$ cat config.mk
export PLATFORM = asap7
export DESIGN_NAME = mem_arbiter_flat
export DESIGN_NICKNAME = d
export VERILOG_FILES = /design/src/rtl/mem_arbiter_if.sv /design/src/rtl/mem_arbiter.sv /design/src/flat_wrapper.sv
export SDC_FILE = /design/constraint.sdc
export NUM_CORES = 1
export LEC_CHECK = 0
export BUFFER_PORTS_ARGS = -buffer_cell BUFx2_ASAP7_75t_R
export CORE_MARGIN = 2
export CORE_UTILIZATION = 55
export CORNER = BC
export CTS_BUF_LIST = BUFx16f_ASAP7_75t_R
export CTS_CLUSTER_SIZE = 25
export DETAILED_ROUTE_END_ITERATION = 10
export GPL_TIMING_DRIVEN = 0
export PLACE_DENSITY = 0.95
export SLEW_MARGIN = 20
export SYNTH_ARGS = -nofsm -noshare
export SYNTH_HDL_FRONTEND = slang
export SYNTH_SLANG_ARGS = --single-unit
$ cat constraint.sdc
# times in ps, capacitances in fF
create_clock -name clk -period 440 [get_ports clk]
set_clock_uncertainty 20 [all_clocks]
set_input_delay 88 -clock clk [delete_from_list [all_inputs] [get_ports clk]]
set_output_delay 88 -clock clk [all_outputs]
set_load 5 [all_outputs]
$ cat src/rtl/mem_arbiter_if.sv
// mem_arbiter_if: bundles the requester-side (fetch and data) and memory-side
// handshake signals of the single-port memory arbiter.
//   slave  : arbiter view (takes requests, drives memory and completions)
//   master : environment view (datapath requesters plus memory model)
interface mem_arbiter_if #(
  parameter int unsigned WIDTH = 16
);
  // Instruction-fetch port
  logic             iReq;
  logic [WIDTH-1:0] iAddr;
  logic [WIDTH-1:0] iRdata;
  logic             iValid;
  // Data (load/store) port
  logic             dMemRd;
  logic             dMemWr;
  logic [WIDTH-1:0] dAddr;
  logic [WIDTH-1:0] dWdata;
  logic [WIDTH-1:0] dRdata;
  logic             dValid;
  // Memory handshake
  logic             memReq;
  logic             memWe;
  logic [WIDTH-1:0] memAddr;
  logic [WIDTH-1:0] memWdata;
  logic [WIDTH-1:0] memRdata;
  logic             memAck;
  // Pipeline stalls
  logic             stallF;
  logic             stallM;

  modport slave (
    input  iReq, iAddr, dMemRd, dMemWr, dAddr, dWdata, memRdata, memAck,
    output iRdata, iValid, dRdata, dValid, memReq, memWe, memAddr, memWdata, stallF, stallM
  );

  modport master (
    output iReq, iAddr, dMemRd, dMemWr, dAddr, dWdata, memRdata, memAck,
    input  iRdata, iValid, dRdata, dValid, memReq, memWe, memAddr, memWdata, stallF, stallM
  );
endinterface

$ cat src/rtl/mem_arbiter.sv
// mem_arbiter: serialises instruction fetches and data accesses onto one
// variable-latency memory port. Data has priority over fetch. A port whose
// completion pulse is high this cycle is not re-arbitrated in that cycle.
// Optional build macro MEM_ARB_STARVE_GUARD_EN: after STARVE_LIMIT consecutive
// data grants with a fetch waiting, the next IDLE decision goes to the fetch.
// STARVE_LIMIT must be >= 1 when the guard is built.
module mem_arbiter #(
  parameter int unsigned WIDTH        = 16,
  parameter int unsigned STARVE_LIMIT = 4
) (
  input logic          clk,
  input logic          reset,
  mem_arbiter_if.slave bus
);

  localparam logic [1:0] IDLE   = 2'd0;
  localparam logic [1:0] BUSY_I = 2'd1;
  localparam logic [1:0] BUSY_D = 2'd2;

  logic [1:0]       r_state;
  logic             r_mem_req;
  logic             r_mem_we;
  logic [WIDTH-1:0] r_mem_addr;
  logic [WIDTH-1:0] r_mem_wdata;
  logic [WIDTH-1:0] r_i_rdata;
  logic [WIDTH-1:0] r_d_rdata;
  logic             r_i_valid;
  logic             r_d_valid;

  logic w_d_req;
  logic w_d_pend;
  logic w_i_pend;
  logic w_starve_hit;
  logic w_grant_d;
  logic w_grant_i;

  // Pending requests exclude the one completing this cycle.
  assign w_d_req   = bus.dMemRd | bus.dMemWr;
  assign w_d_pend  = w_d_req & ~r_d_valid;
  assign w_i_pend  = bus.iReq & ~r_i_valid;
  assign w_grant_d = (r_state == IDLE) & w_d_pend & ~(w_starve_hit & w_i_pend);
  assign w_grant_i = (r_state == IDLE) & w_i_pend & ~w_grant_d;

`ifdef MEM_ARB_STARVE_GUARD_EN
  localparam int unsigned CNT_W = $clog2(STARVE_LIMIT + 1);

  logic [CNT_W-1:0] r_starve_cnt;

  assign w_starve_hit = (r_starve_cnt == CNT_W'(STARVE_LIMIT));

  // Count data grants made while a fetch waits; saturate at the limit.
  always_ff @(posedge clk) begin
    if (reset) begin
      r_starve_cnt <= '0;
    end else if (!bus.iReq || w_grant_i) begin
      r_starve_cnt <= '0;
    end else if (w_grant_d && !w_starve_hit) begin
      r_starve_cnt <= r_starve_cnt + 1'b1;
    end
  end
`else
  assign w_starve_hit = 1'b0;
`endif

  // Arbitration FSM: latch the granted request, hold it until memAck.
  always_ff @(posedge clk) begin
    if (reset) begin
      r_state     <= IDLE;
      r_mem_req   <= 1'b0;
      r_mem_we    <= 1'b0;
      r_mem_addr  <= '0;
      r_mem_wdata <= '0;
      r_i_rdata   <= '0;
      r_d_rdata   <= '0;
      r_i_valid   <= 1'b0;
      r_d_valid   <= 1'b0;
    end else begin
      r_i_valid <= 1'b0;
      r_d_valid <= 1'b0;
      case (r_state)
        IDLE: begin
          if (w_grant_d) begin
            r_mem_req   <= 1'b1;
            // Read and write together is treated as a load.
            r_mem_we    <= bus.dMemWr & ~bus.dMemRd;
            r_mem_addr  <= bus.dAddr;
            r_mem_wdata <= bus.dWdata;
            r_state     <= BUSY_D;
          end else if (w_grant_i) begin
            r_mem_req  <= 1'b1;
            r_mem_we   <= 1'b0;
            r_mem_addr <= bus.iAddr;
            r_state    <= BUSY_I;
          end
        end
        BUSY_I: begin
          if (bus.memAck) begin
            r_mem_req <= 1'b0;
            r_i_rdata <= bus.memRdata;
            r_i_valid <= 1'b1;
            r_state   <= IDLE;
          end
        end
        BUSY_D: begin
          if (bus.memAck) begin
            r_mem_req <= 1'b0;
            if (!r_mem_we) begin
              r_d_rdata <= bus.memRdata;
            end
            r_d_valid <= 1'b1;
            r_state   <= IDLE;
          end
        end
        default: r_state <= IDLE;
      endcase
    end
  end

  assign bus.memReq   = r_mem_req;
  assign bus.memWe    = r_mem_we;
  assign bus.memAddr  = r_mem_addr;
  assign bus.memWdata = r_mem_wdata;
  assign bus.iRdata   = r_i_rdata;
  assign bus.iValid   = r_i_valid;
  assign bus.dRdata   = r_d_rdata;
  assign bus.dValid   = r_d_valid;
  assign bus.stallF   = bus.iReq & ~r_i_valid;
  assign bus.stallM   = w_d_req & ~r_d_valid;

endmodule
$ cat src/flat_wrapper.sv
// flat-port wrapper written by rule: the top's interface ports become plain ports
module mem_arbiter_flat 
#(
  parameter int unsigned WIDTH        = 16,
  parameter int unsigned STARVE_LIMIT = 4
)
  (clk, reset, bus_iReq, bus_iAddr, bus_dMemRd, bus_dMemWr, bus_dAddr, bus_dWdata, bus_memRdata, bus_memAck, bus_iRdata, bus_iValid, bus_dRdata, bus_dValid, bus_memReq, bus_memWe, bus_memAddr, bus_memWdata, bus_stallF, bus_stallM);
  mem_arbiter_if #(.WIDTH(WIDTH)) bus_i ();
  input logic clk;
  input logic reset;
  input wire logic [$bits(bus_i.iReq)-1:0] bus_iReq;
  input wire logic [$bits(bus_i.iAddr)-1:0] bus_iAddr;
  input wire logic [$bits(bus_i.dMemRd)-1:0] bus_dMemRd;
  input wire logic [$bits(bus_i.dMemWr)-1:0] bus_dMemWr;
  input wire logic [$bits(bus_i.dAddr)-1:0] bus_dAddr;
  input wire logic [$bits(bus_i.dWdata)-1:0] bus_dWdata;
  input wire logic [$bits(bus_i.memRdata)-1:0] bus_memRdata;
  input wire logic [$bits(bus_i.memAck)-1:0] bus_memAck;
  output wire logic [$bits(bus_i.iRdata)-1:0] bus_iRdata;
  output wire logic [$bits(bus_i.iValid)-1:0] bus_iValid;
  output wire logic [$bits(bus_i.dRdata)-1:0] bus_dRdata;
  output wire logic [$bits(bus_i.dValid)-1:0] bus_dValid;
  output wire logic [$bits(bus_i.memReq)-1:0] bus_memReq;
  output wire logic [$bits(bus_i.memWe)-1:0] bus_memWe;
  output wire logic [$bits(bus_i.memAddr)-1:0] bus_memAddr;
  output wire logic [$bits(bus_i.memWdata)-1:0] bus_memWdata;
  output wire logic [$bits(bus_i.stallF)-1:0] bus_stallF;
  output wire logic [$bits(bus_i.stallM)-1:0] bus_stallM;
  assign bus_i.iReq = bus_iReq;
  assign bus_i.iAddr = bus_iAddr;
  assign bus_i.dMemRd = bus_dMemRd;
  assign bus_i.dMemWr = bus_dMemWr;
  assign bus_i.dAddr = bus_dAddr;
  assign bus_i.dWdata = bus_dWdata;
  assign bus_i.memRdata = bus_memRdata;
  assign bus_i.memAck = bus_memAck;
  assign bus_iRdata = bus_i.iRdata;
  assign bus_iValid = bus_i.iValid;
  assign bus_dRdata = bus_i.dRdata;
  assign bus_dValid = bus_i.dValid;
  assign bus_memReq = bus_i.memReq;
  assign bus_memWe = bus_i.memWe;
  assign bus_memAddr = bus_i.memAddr;
  assign bus_memWdata = bus_i.memWdata;
  assign bus_stallF = bus_i.stallF;
  assign bus_stallM = bus_i.stallM;
  mem_arbiter #(.WIDTH(WIDTH), .STARVE_LIMIT(STARVE_LIMIT)) u_core (.clk(clk), .reset(reset), .bus(bus_i));
endmodule
Word level (Yosys, flattened, before mapping)
Cells that the tools add are included.
{ "word_totals": {"regBits": 70, "in_bits": 70, "output_inout_bits": 70} }
{ "op_classes": {"eq_ne": 4, "mux": 13, "bitwise": 14, "n_reduce_logical": 12} }
{ "op_table": {"columns": ["cell", "n"], "rows": [
  ["$mux 16", 2],
  ["$reduce_and 2->1", 4],
  ["$not 1->1", 7],
  ["$and 1x1->1", 6],
  ["$mux 1", 6],
  ["$mux 2", 3],
  ["$reduce_and 3->1", 2],
  ["$reduce_or 2->1", 3],
  ["$pmux 2 s2", 1],
  ["$reduce_bool 2->1", 2],
  ["$ne 3x1->1 const B", 1],
  ["$eq 2x1->1 const B", 1],
  ["$eq 2x2->1 const B", 1],
  ["$logic_not 2->1", 1],
  ["$ne 2x1->1 const B", 1],
  ["$pmux 1 s2", 1],
  ["$or 1x1->1", 1]
]} }

Logic depth before layout (Yosys ltp)
Gate-level depths: netlist of the first run.
{ "logic_depth": {"depth_word": 8, "ltp_mapped": 6, "mapped_depth_nobuf": 4} }

Worst setup path after synthesis of the first run
No wires, ideal clock.
{ "synth_timing": {"path_type": "input-to-output", "from": "input bus_dMemRd", "to": "output bus_stallM", "arrival_ps": 141.3, "required_time_ps": 332.0, "setup_slack_ps": 190.7, "path_stages": 3, "path_cell_list": "OAI21x1 -> INVx2 -> BUFx3"} }
{ "synth_between": {"elab_chain_cells": 2} }
{ "synth_lines": {"columns": ["item", "line", "text"], "rows": [
  ["from (decl)", "flat_wrapper.sv:13", "input wire logic [$bits(bus_i.dMemRd)-1:0] bus_dMemRd;"],
  ["$or 1x1->1", "mem_arbiter.sv:38", "assign w_d_req = bus.dMemRd | bus.dMemWr;"],
  ["$and 1x1->1", "mem_arbiter.sv:128", "assign bus.stallM = w_d_req & ~r_d_valid;"],
  ["to (decl)", "flat_wrapper.sv:28", "output wire logic [$bits(bus_i.stallM)-1:0] bus_stallM;"]
]} }
No other way between the ends.

Worst setup path after layout of the first run
{ "layout_timing": {"from": "input bus_dMemWr", "to": "output bus_stallM"} }
{ "layout_between": {"elab_chain_cells": 2} }
{ "layout_lines": {"columns": ["item", "line", "text"], "rows": [
  ["from (decl)", "flat_wrapper.sv:14", "input wire logic [$bits(bus_i.dMemWr)-1:0] bus_dMemWr;"],
  ["$or 1x1->1", "mem_arbiter.sv:38", null],
  ["$and 1x1->1", "mem_arbiter.sv:128", null]
]} }
No other way between the ends.

==> results of run 1 <==
stage by stage:
step / worst slack [ps] / hold WS [ps] / area (um2) / instances / power, mW
final: 145.2 / 20.67 / 64.55 / 584 / 0.7932
after global routing: 142.6 / 21.55 / 64.55 / 584 / 0.8092
after CTS: 146.8 / 20.89 / 64.55 / 584 / 0.7944
after detailed placement: 147.3 / 20.12 / 60.96 / 569 / 0.4730
after global placement: 146.6 / 20.31 / 60.96 / 569 / 0.4703
after floorplan: 190.7 / 19.10 / 48.99 / 364 / 0.4221
cell families (layout without fill, tap and decap cells):
group / after synthesis / count (layout) / share of synthesized area
AO/OA/AOI/OAI: 88 / 88 / 0.2461
flip-flops: 70 / 70 / 0.4167
buffers and inverters: 127 / 279 / 0.1479
XOR/XNOR: 1 / 1 / 0.003274
AND/OR/NAND/NOR: 78 / 78 / 0.1860
sequential cells by signal (all words and copies together) (netlist names):
signal	count
u_core.bus.dRdata	16
u_core.bus.iRdata	16
u_core.bus.memAddr	16
u_core.bus.memWdata	16
u_core.r_state	2
u_core.bus.dValid	1
u_core.bus.iValid	1
u_core.bus.memReq	1
u_core.bus.memWe	1
report_power, final:
group / switching, mW / leakage, nW / internal [mW] / total [mW]
Combinational: 0.105 / 20.9 / 0.0752 / 0.180
Clock: 0.114 / 3.52 / 0.211 / 0.326
Sequential: 0.0135 / 11.4 / 0.274 / 0.287
worst max-delay path: cells and delay by family:
family | cells | cell delay, ps
buf+inv | 4 | 78
compound gates | 1 | 16
cells in the mapped netlist (all sizes together):
master,n,share of area
AND4,36,0.075
DFFHQN,70,0.42
AO221,16,0.048
XNOR2,1,0.0033
OAI21,1,0.0024
NOR2,2,0.0036
OR3,1,0.0018
AND3,2,0.0060
BUF,37,0.067
AOI211,33,0.12
OR4,1,0.0021
NOR3,16,0.052
OA21,3,0.0063
AND2,2,0.0036
AND5,16,0.038
NAND2,2,0.0036
INV,90,0.081
AO21,19,0.034
OA211,16,0.038
path summary, 6_finish.rpt:
check | end | start | cells after the start | slack [ps]
worst max-delay path | bus_stallM | bus_dMemWr | 5 | 145
worst min-delay path | u_core.bus.iRdata[15] | u_core.bus.iRdata[15] | 1 | 21
worst max register to register | u_core.bus.iRdata[10] | u_core.r_state[1] | 5 | 242
worst min register to register | u_core.bus.iRdata[15] | u_core.bus.iRdata[15] | 1 | 21
layout make-up:
| cell class | count | share of cell area |
|---|---|---|
| plain buffers | 37 | 0.05082 |
| clock buffers | 10 | 0.04970 |
| clock inverters | 5 | 0.005873 |
| inverters | 90 | 0.06144 |
| multi-input cells | 167 | 0.3305 |
| flip-flops and latches | 70 | 0.3162 |
| well taps | 68 | 0.03072 |
| repair buffers | 137 | 0.1547 |
per-layer routing:
metal	vias to the layer above	global-route usage	share of wire
M1	1573	-	-
M6	0	0	0
M2	2085	0.1868	0.36
M3	331	0.1635	0.44
M7	-	0	0
M5	0	0.03754	0.060
M4	72	0.04741	0.14
==> summary.txt, run 1 <==
Yosys
  – Seq/Total Area, Yosys: 0.4167
  – Netlist cell types: 24
  – Mapped Cells: ~360
  – Avg Cell Area, Syn: 0.1346 um2
  – Syn_nets: 434
  – Flops & latches, synth: 70
  – Netlist Area Pre-Place: slightly below 50 um2
  – Yosys warnings: 1

Worst setup path
  – Req. time, crit path: 332 ps
  – Critical Path, Cell by Cell: BUFx2 > OAI21x1 > INVx2 > BUFx3 > BUFx2
  – Startpoint Class: input pin
  – Most repeated library cell on the critical path: BUFx2
  – CP endpoint kind: primary output
  – Max incr delay on CP: 24 ps
  – CP arrival: 187 ps
  – Critical path class: input pin to primary output
  – Slowest cell on the critical path: BUFx3
  – Critical Path Fanout Max: 10

Clock network
  – TritonCTS Buffers: 9
  – Clk sinks: 70
  – CTS tree: built
  – Clock Pin Slew Worst Setup and Hold Paths: approximately 8.5 ps
  – Clock latency reported for the late side of the worst-skew pair: 37 ps
  – # H-tree levels: 3
  – CTS Buffer Depth: 2
  – Hold buffer count at CTS: 0
  – Number of setup buffers added after CTS: 0
  – Post-CTS sizing: 0
  – Root buf cell: BUFx16f

GRT
  – Grt total ovfl: 0
  – First-pass GRT wire length: 2.060 mm
  – All-Layer GR Usage: 0.08851
  – Largest net degree at the start of global routing: 13
  – Vias in the first global route: 3,786

STA
  – Post-route minimum period: 294.8 ps
  – Final Hold Vio Count: 0
  – Final worst-path cycle share: 0.6699
  – Total negative slack: 0 ps
  – Max transition margin: 0.8336
  – Fmax: 3392 MHz
  – Finish-stage setup viols: 0
  – Least-Margin Pin Slew: 53.26 ps
  – Slew Viols, Final: 0
  – RSZ-0062 raised after global routing: false

Layout
  – Share of layout cells above drive strength 1: 0.4147
  – Fillers: 387
  – Area of the multi-input gates: 21.33 um2
  – Ant diodes: 0
  – Final core occ: 0.7526
  – Area grow syn2layout: 31.76%
  – Most frequent cells in the layout: BUFx2 (162), INVx1 (88), DFFHQNx1 (70)
  – Commonest non-fill, non-tap cell in the layout: BUFx2
  – # nets final: roughly 580
  – Storage element area: 20.41 um2

Routing
  – M3 wire length: 602 um
  – First-pass detailed-route iteration total: 4
  – DRT M2 WL: ~490 um
  – Remaining DRCs: 0
  – Via-to-Cell Ratio: 6.954
  – DRT iter0 DRCs: just over 80
  – Final ANT Viol Nets: 0
  – Post-Route WL: 1.358 mm
  – DR vias: 4,061
  – M4 wire length: 188 um
  – Wire length per cell: 2.325 um

Floorplanning
  – Starting Density: 0.5712
  – Placeable Area: ~86 um2
  – # IOs: 140
  – Die Area: approximately 180 um2
  – Die W: between 10 and 15 um
  – Num rows: 34
  – DIE HEIGHT: 13.44 um

Worst hold path
  – Hold Crit Class: flop to flop

Run
  – Max-cap viol count: 0

Power
  – Pleak: around 36 nW
  – Worst VDD drop: 4.224 mV
  – P per Cell Area: 12,290 mW/mm2

Placed design
  – IO Port Bufs: 137
  – Placer Congestion: 0.5520
  – DP Wirelength: 1.048 mm

Outcome
  – Outcome: finished, final reports clean
(Power assumes the default switching activity.)
==> run 2, diff against run 1 <==
- CORE_UTILIZATION: 55 -> 51
- PLACE_DENSITY: 0.95 -> 0.92
- clock period: 440 -> 278 ps (I/O delays scaled with it)
==> run 2 against run 1 <==
  * Global-route usage shrank 0.48 points
  * Register-to-register slack worse by 160 ps
  * Clock-buffer cell count unchanged
  * Non-clock buffer count did not move
  * Total power up 58%
  * Flip-flop and latch count is the same
  * Critical endpoint unchanged
  * Worst hold slack got worse by 3.6 ps
  * Critical path type is now flop to primary output
  * Die area up 5.5%
==> summary.txt, run 2 (synthesized netlist as in run 1, its figures left out) <==
GRT
  – Vias in the first global route: 3,847 (was 3,786)
  – Grt total ovfl: 0 (unchanged)
  – All-Layer GR Usage: 0.08370 (was 0.08851)
  – First-pass GRT wire length: 2.084 mm (was 2.060 mm)
  – Largest net degree at the start of global routing: 13 (unchanged)

Clock network
  – TritonCTS Buffers: 9 (unchanged)
  – Clk sinks: 70 (unchanged)
  – Root buf cell: BUFx16f (unchanged)
  – CTS Buffer Depth: 2 (unchanged)
  – Number of setup buffers added after CTS: 0 (unchanged)
  – Post-CTS sizing: 0 (unchanged)
  – Hold buffer count at CTS: 0 (unchanged)
  – Clock Pin Slew Worst Setup and Hold Paths: 9 ps (about the same)
  – CTS tree: built (unchanged)
  – Clock latency reported for the late side of the worst-skew pair: 37 ps (about the same)
  – # H-tree levels: 3 (unchanged)

Placed design
  – IO Port Bufs: 137 (unchanged)
  – Placed Cells: 571 (was 569)
  – DP Wirelength: 1.069 mm (was 1.048 mm)
  – Placer Congestion: 0.5643 (was 0.5520)
  – Dpl ws: 48.79 ps (was 147.3 ps)

Routing
  – DR vias: 4,110 (was 4,061)
  – Post-Route WL: 1.361 mm (was 1.358 mm)
  – First-pass detailed-route iteration total: 4 (unchanged)
  – DRT iter0 DRCs: 137 (was 83)
  – DRT M2 WL: 512 um (was 485 um)
  – Final ANT Viol Nets: 0 (unchanged)
  – Remaining DRCs: 0 (unchanged)
  – Via-to-Cell Ratio: 7.002 (was 6.954)
  – Wire length per cell: 2.319 um (was 2.325 um)
  – M4 wire length: 189 um (was 188 um)
  – M3 wire length: 585 um (was 602 um)

Worst setup path
  – Worst r2r dst: u_core.bus.iRdata[11] (was u_core.bus.iRdata[10])
  – CP endpoint kind: primary output (unchanged)
  – R2R Setup Slk: 82 ps (was 242 ps)
  – CP arrival: 171 ps (was 187 ps)
  – Worst r2r src: u_core.r_state[1] (unchanged)
  – Req. time, crit path: 202 ps (was 332 ps)
  – Critical Path Fanout Max: 10 (unchanged)
  – Startpoint Class: flop (was input pin)
  – Critical path class: flop to primary output (was input pin to primary output)
  – FF-to-FF path depth: 5 (unchanged)

Floorplanning
  – Die W: 13.80 um (was 13.44 um)
  – Die Area: 190.4 um2 (was 180.6 um2)
  – Starting Density: 0.5333 (was 0.5712)
  – Placeable Area: 91.85 um2 (was 85.76 um2)
  – DIE HEIGHT: 13.80 um (was 13.44 um)
  – # IOs: 140 (unchanged)
  – Num rows: 35 (was 34)

STA
  – Final worst-path setup slack: 31.47 ps (was 145.2 ps)
  – Final worst-path cycle share: 0.8868
  – Total negative slack: 0 ps (unchanged)
  – Max transition margin: 0.8383 (was 0.8336)
  – Finish-stage setup viols: 0 (unchanged)
  – Slew Viols, Final: 0 (unchanged)
  – Post-route minimum period: 246.5 ps
  – RSZ-0062 raised after global routing: false (unchanged)
  – Final Hold Vio Count: 0 (unchanged)
  – Least-Margin Pin Slew: 51.74 ps (was 53.26 ps)
  – Fmax: 4056 MHz

Layout
  – Area grow syn2layout: 31.93% (was 31.76%)
  – # nets final: 582 (unchanged)
  – Final cell count without fillers: 587 (was 584)
  – Share of layout cells above drive strength 1: 0.4139 (was 0.4147)
  – Ant diodes: 0 (unchanged)
  – Most frequent cells in the layout: BUFx2 (162), INVx1 (89), DFFHQNx1 (70) (was BUFx2 (162), INVx1 (88), DFFHQNx1 (70))
  – Commonest non-fill, non-tap cell in the layout: BUFx2 (unchanged)
  – Final core occ: 0.7037 (was 0.7526)

Worst hold path
  – Hold Crit Start: bus_iAddr[7] (was u_core.bus.iRdata[15])
  – Hold Crit Class: input pin to flop (was flop to flop)
  – Hold depth: 2 (was 1)
  – Worst Hold Path EP: u_core.bus.memAddr[7] (was u_core.bus.iRdata[15])

Power
  – Tot Pwr: 1.254 mW (was 0.7932 mW)
  – Worst VDD drop: 6.319 mV (was 4.224 mV)
  – Pleak: 35.77 nW (unchanged)
  – P per Cell Area: 19,400 mW/mm2 (was 12,290 mW/mm2)

Outcome
  – Outcome: finished, final reports clean (unchanged)

Run
  – Max-cap viol count: 0 (unchanged)
[run 2: changes by cell type in the layout (fill, tap and decap cells not counted), sizes merged]
cell,before,now
INV,95,96
[run 2: worst max path at each step]
stage / from / to / slack, ps / depth (start not counted)
floorplan: reset / u_core.bus.memAddr[14] / 87 / 6
global placement: bus_dMemWr / bus_stallM / 50 / 5
detailed placement: bus_dMemWr / bus_stallM / 49 / 5
CTS: u_core.bus.dValid / bus_stallM / 31 / 4
global route: u_core.bus.dValid / bus_stallM / 24 / 4
finish: u_core.bus.dValid / bus_stallM / 31 / 4
[run 2: where the power goes]
group	switching [mW]	internal (mW)	leakage, nW
combinational	0.166	0.119	20.9
sequential	0.0211	0.433	11.4
clock	0.180	0.335	3.52
[run 2: critical path, stage by stage, from the launching register on]
cell	delay (ps)
DFFHQNx1	44
OAI21x1	19
INVx2	20
BUFx3	24
BUFx2	23
[run 2: stage by stage]
stage	area (um2)	hold slack (ps)
floorplan	48.99	19.10
global placement	61.02	20.41
detailed placement	61.02	20.08
CTS	64.63	16.32
global route	64.63	16.05
finish	64.63	17.08
[run 2: area by class of cell]
class | count | area [um2]
buffer | 37 | 3.281
clock buffer | 10 | 3.208
clock inverter | 6 | 0.4082
fill | 442 | 27.22
inverter | 90 | 3.966
multi-input combinational | 167 | 21.33
sequential | 70 | 20.41
tap | 70 | 2.041
timing repair buffer | 137 | 9.987
[run 2: routing by layer]
metal  vias to the layer above  GRT usage  part of all wire
M3                         333     0.1495              0.43
M2                        2132     0.1852              0.38
M5                           0    0.03090             0.054
M4                          71    0.04734              0.14
M6                           0          0                 0
M1                        1574          -                 -
M7                           -          0                 0
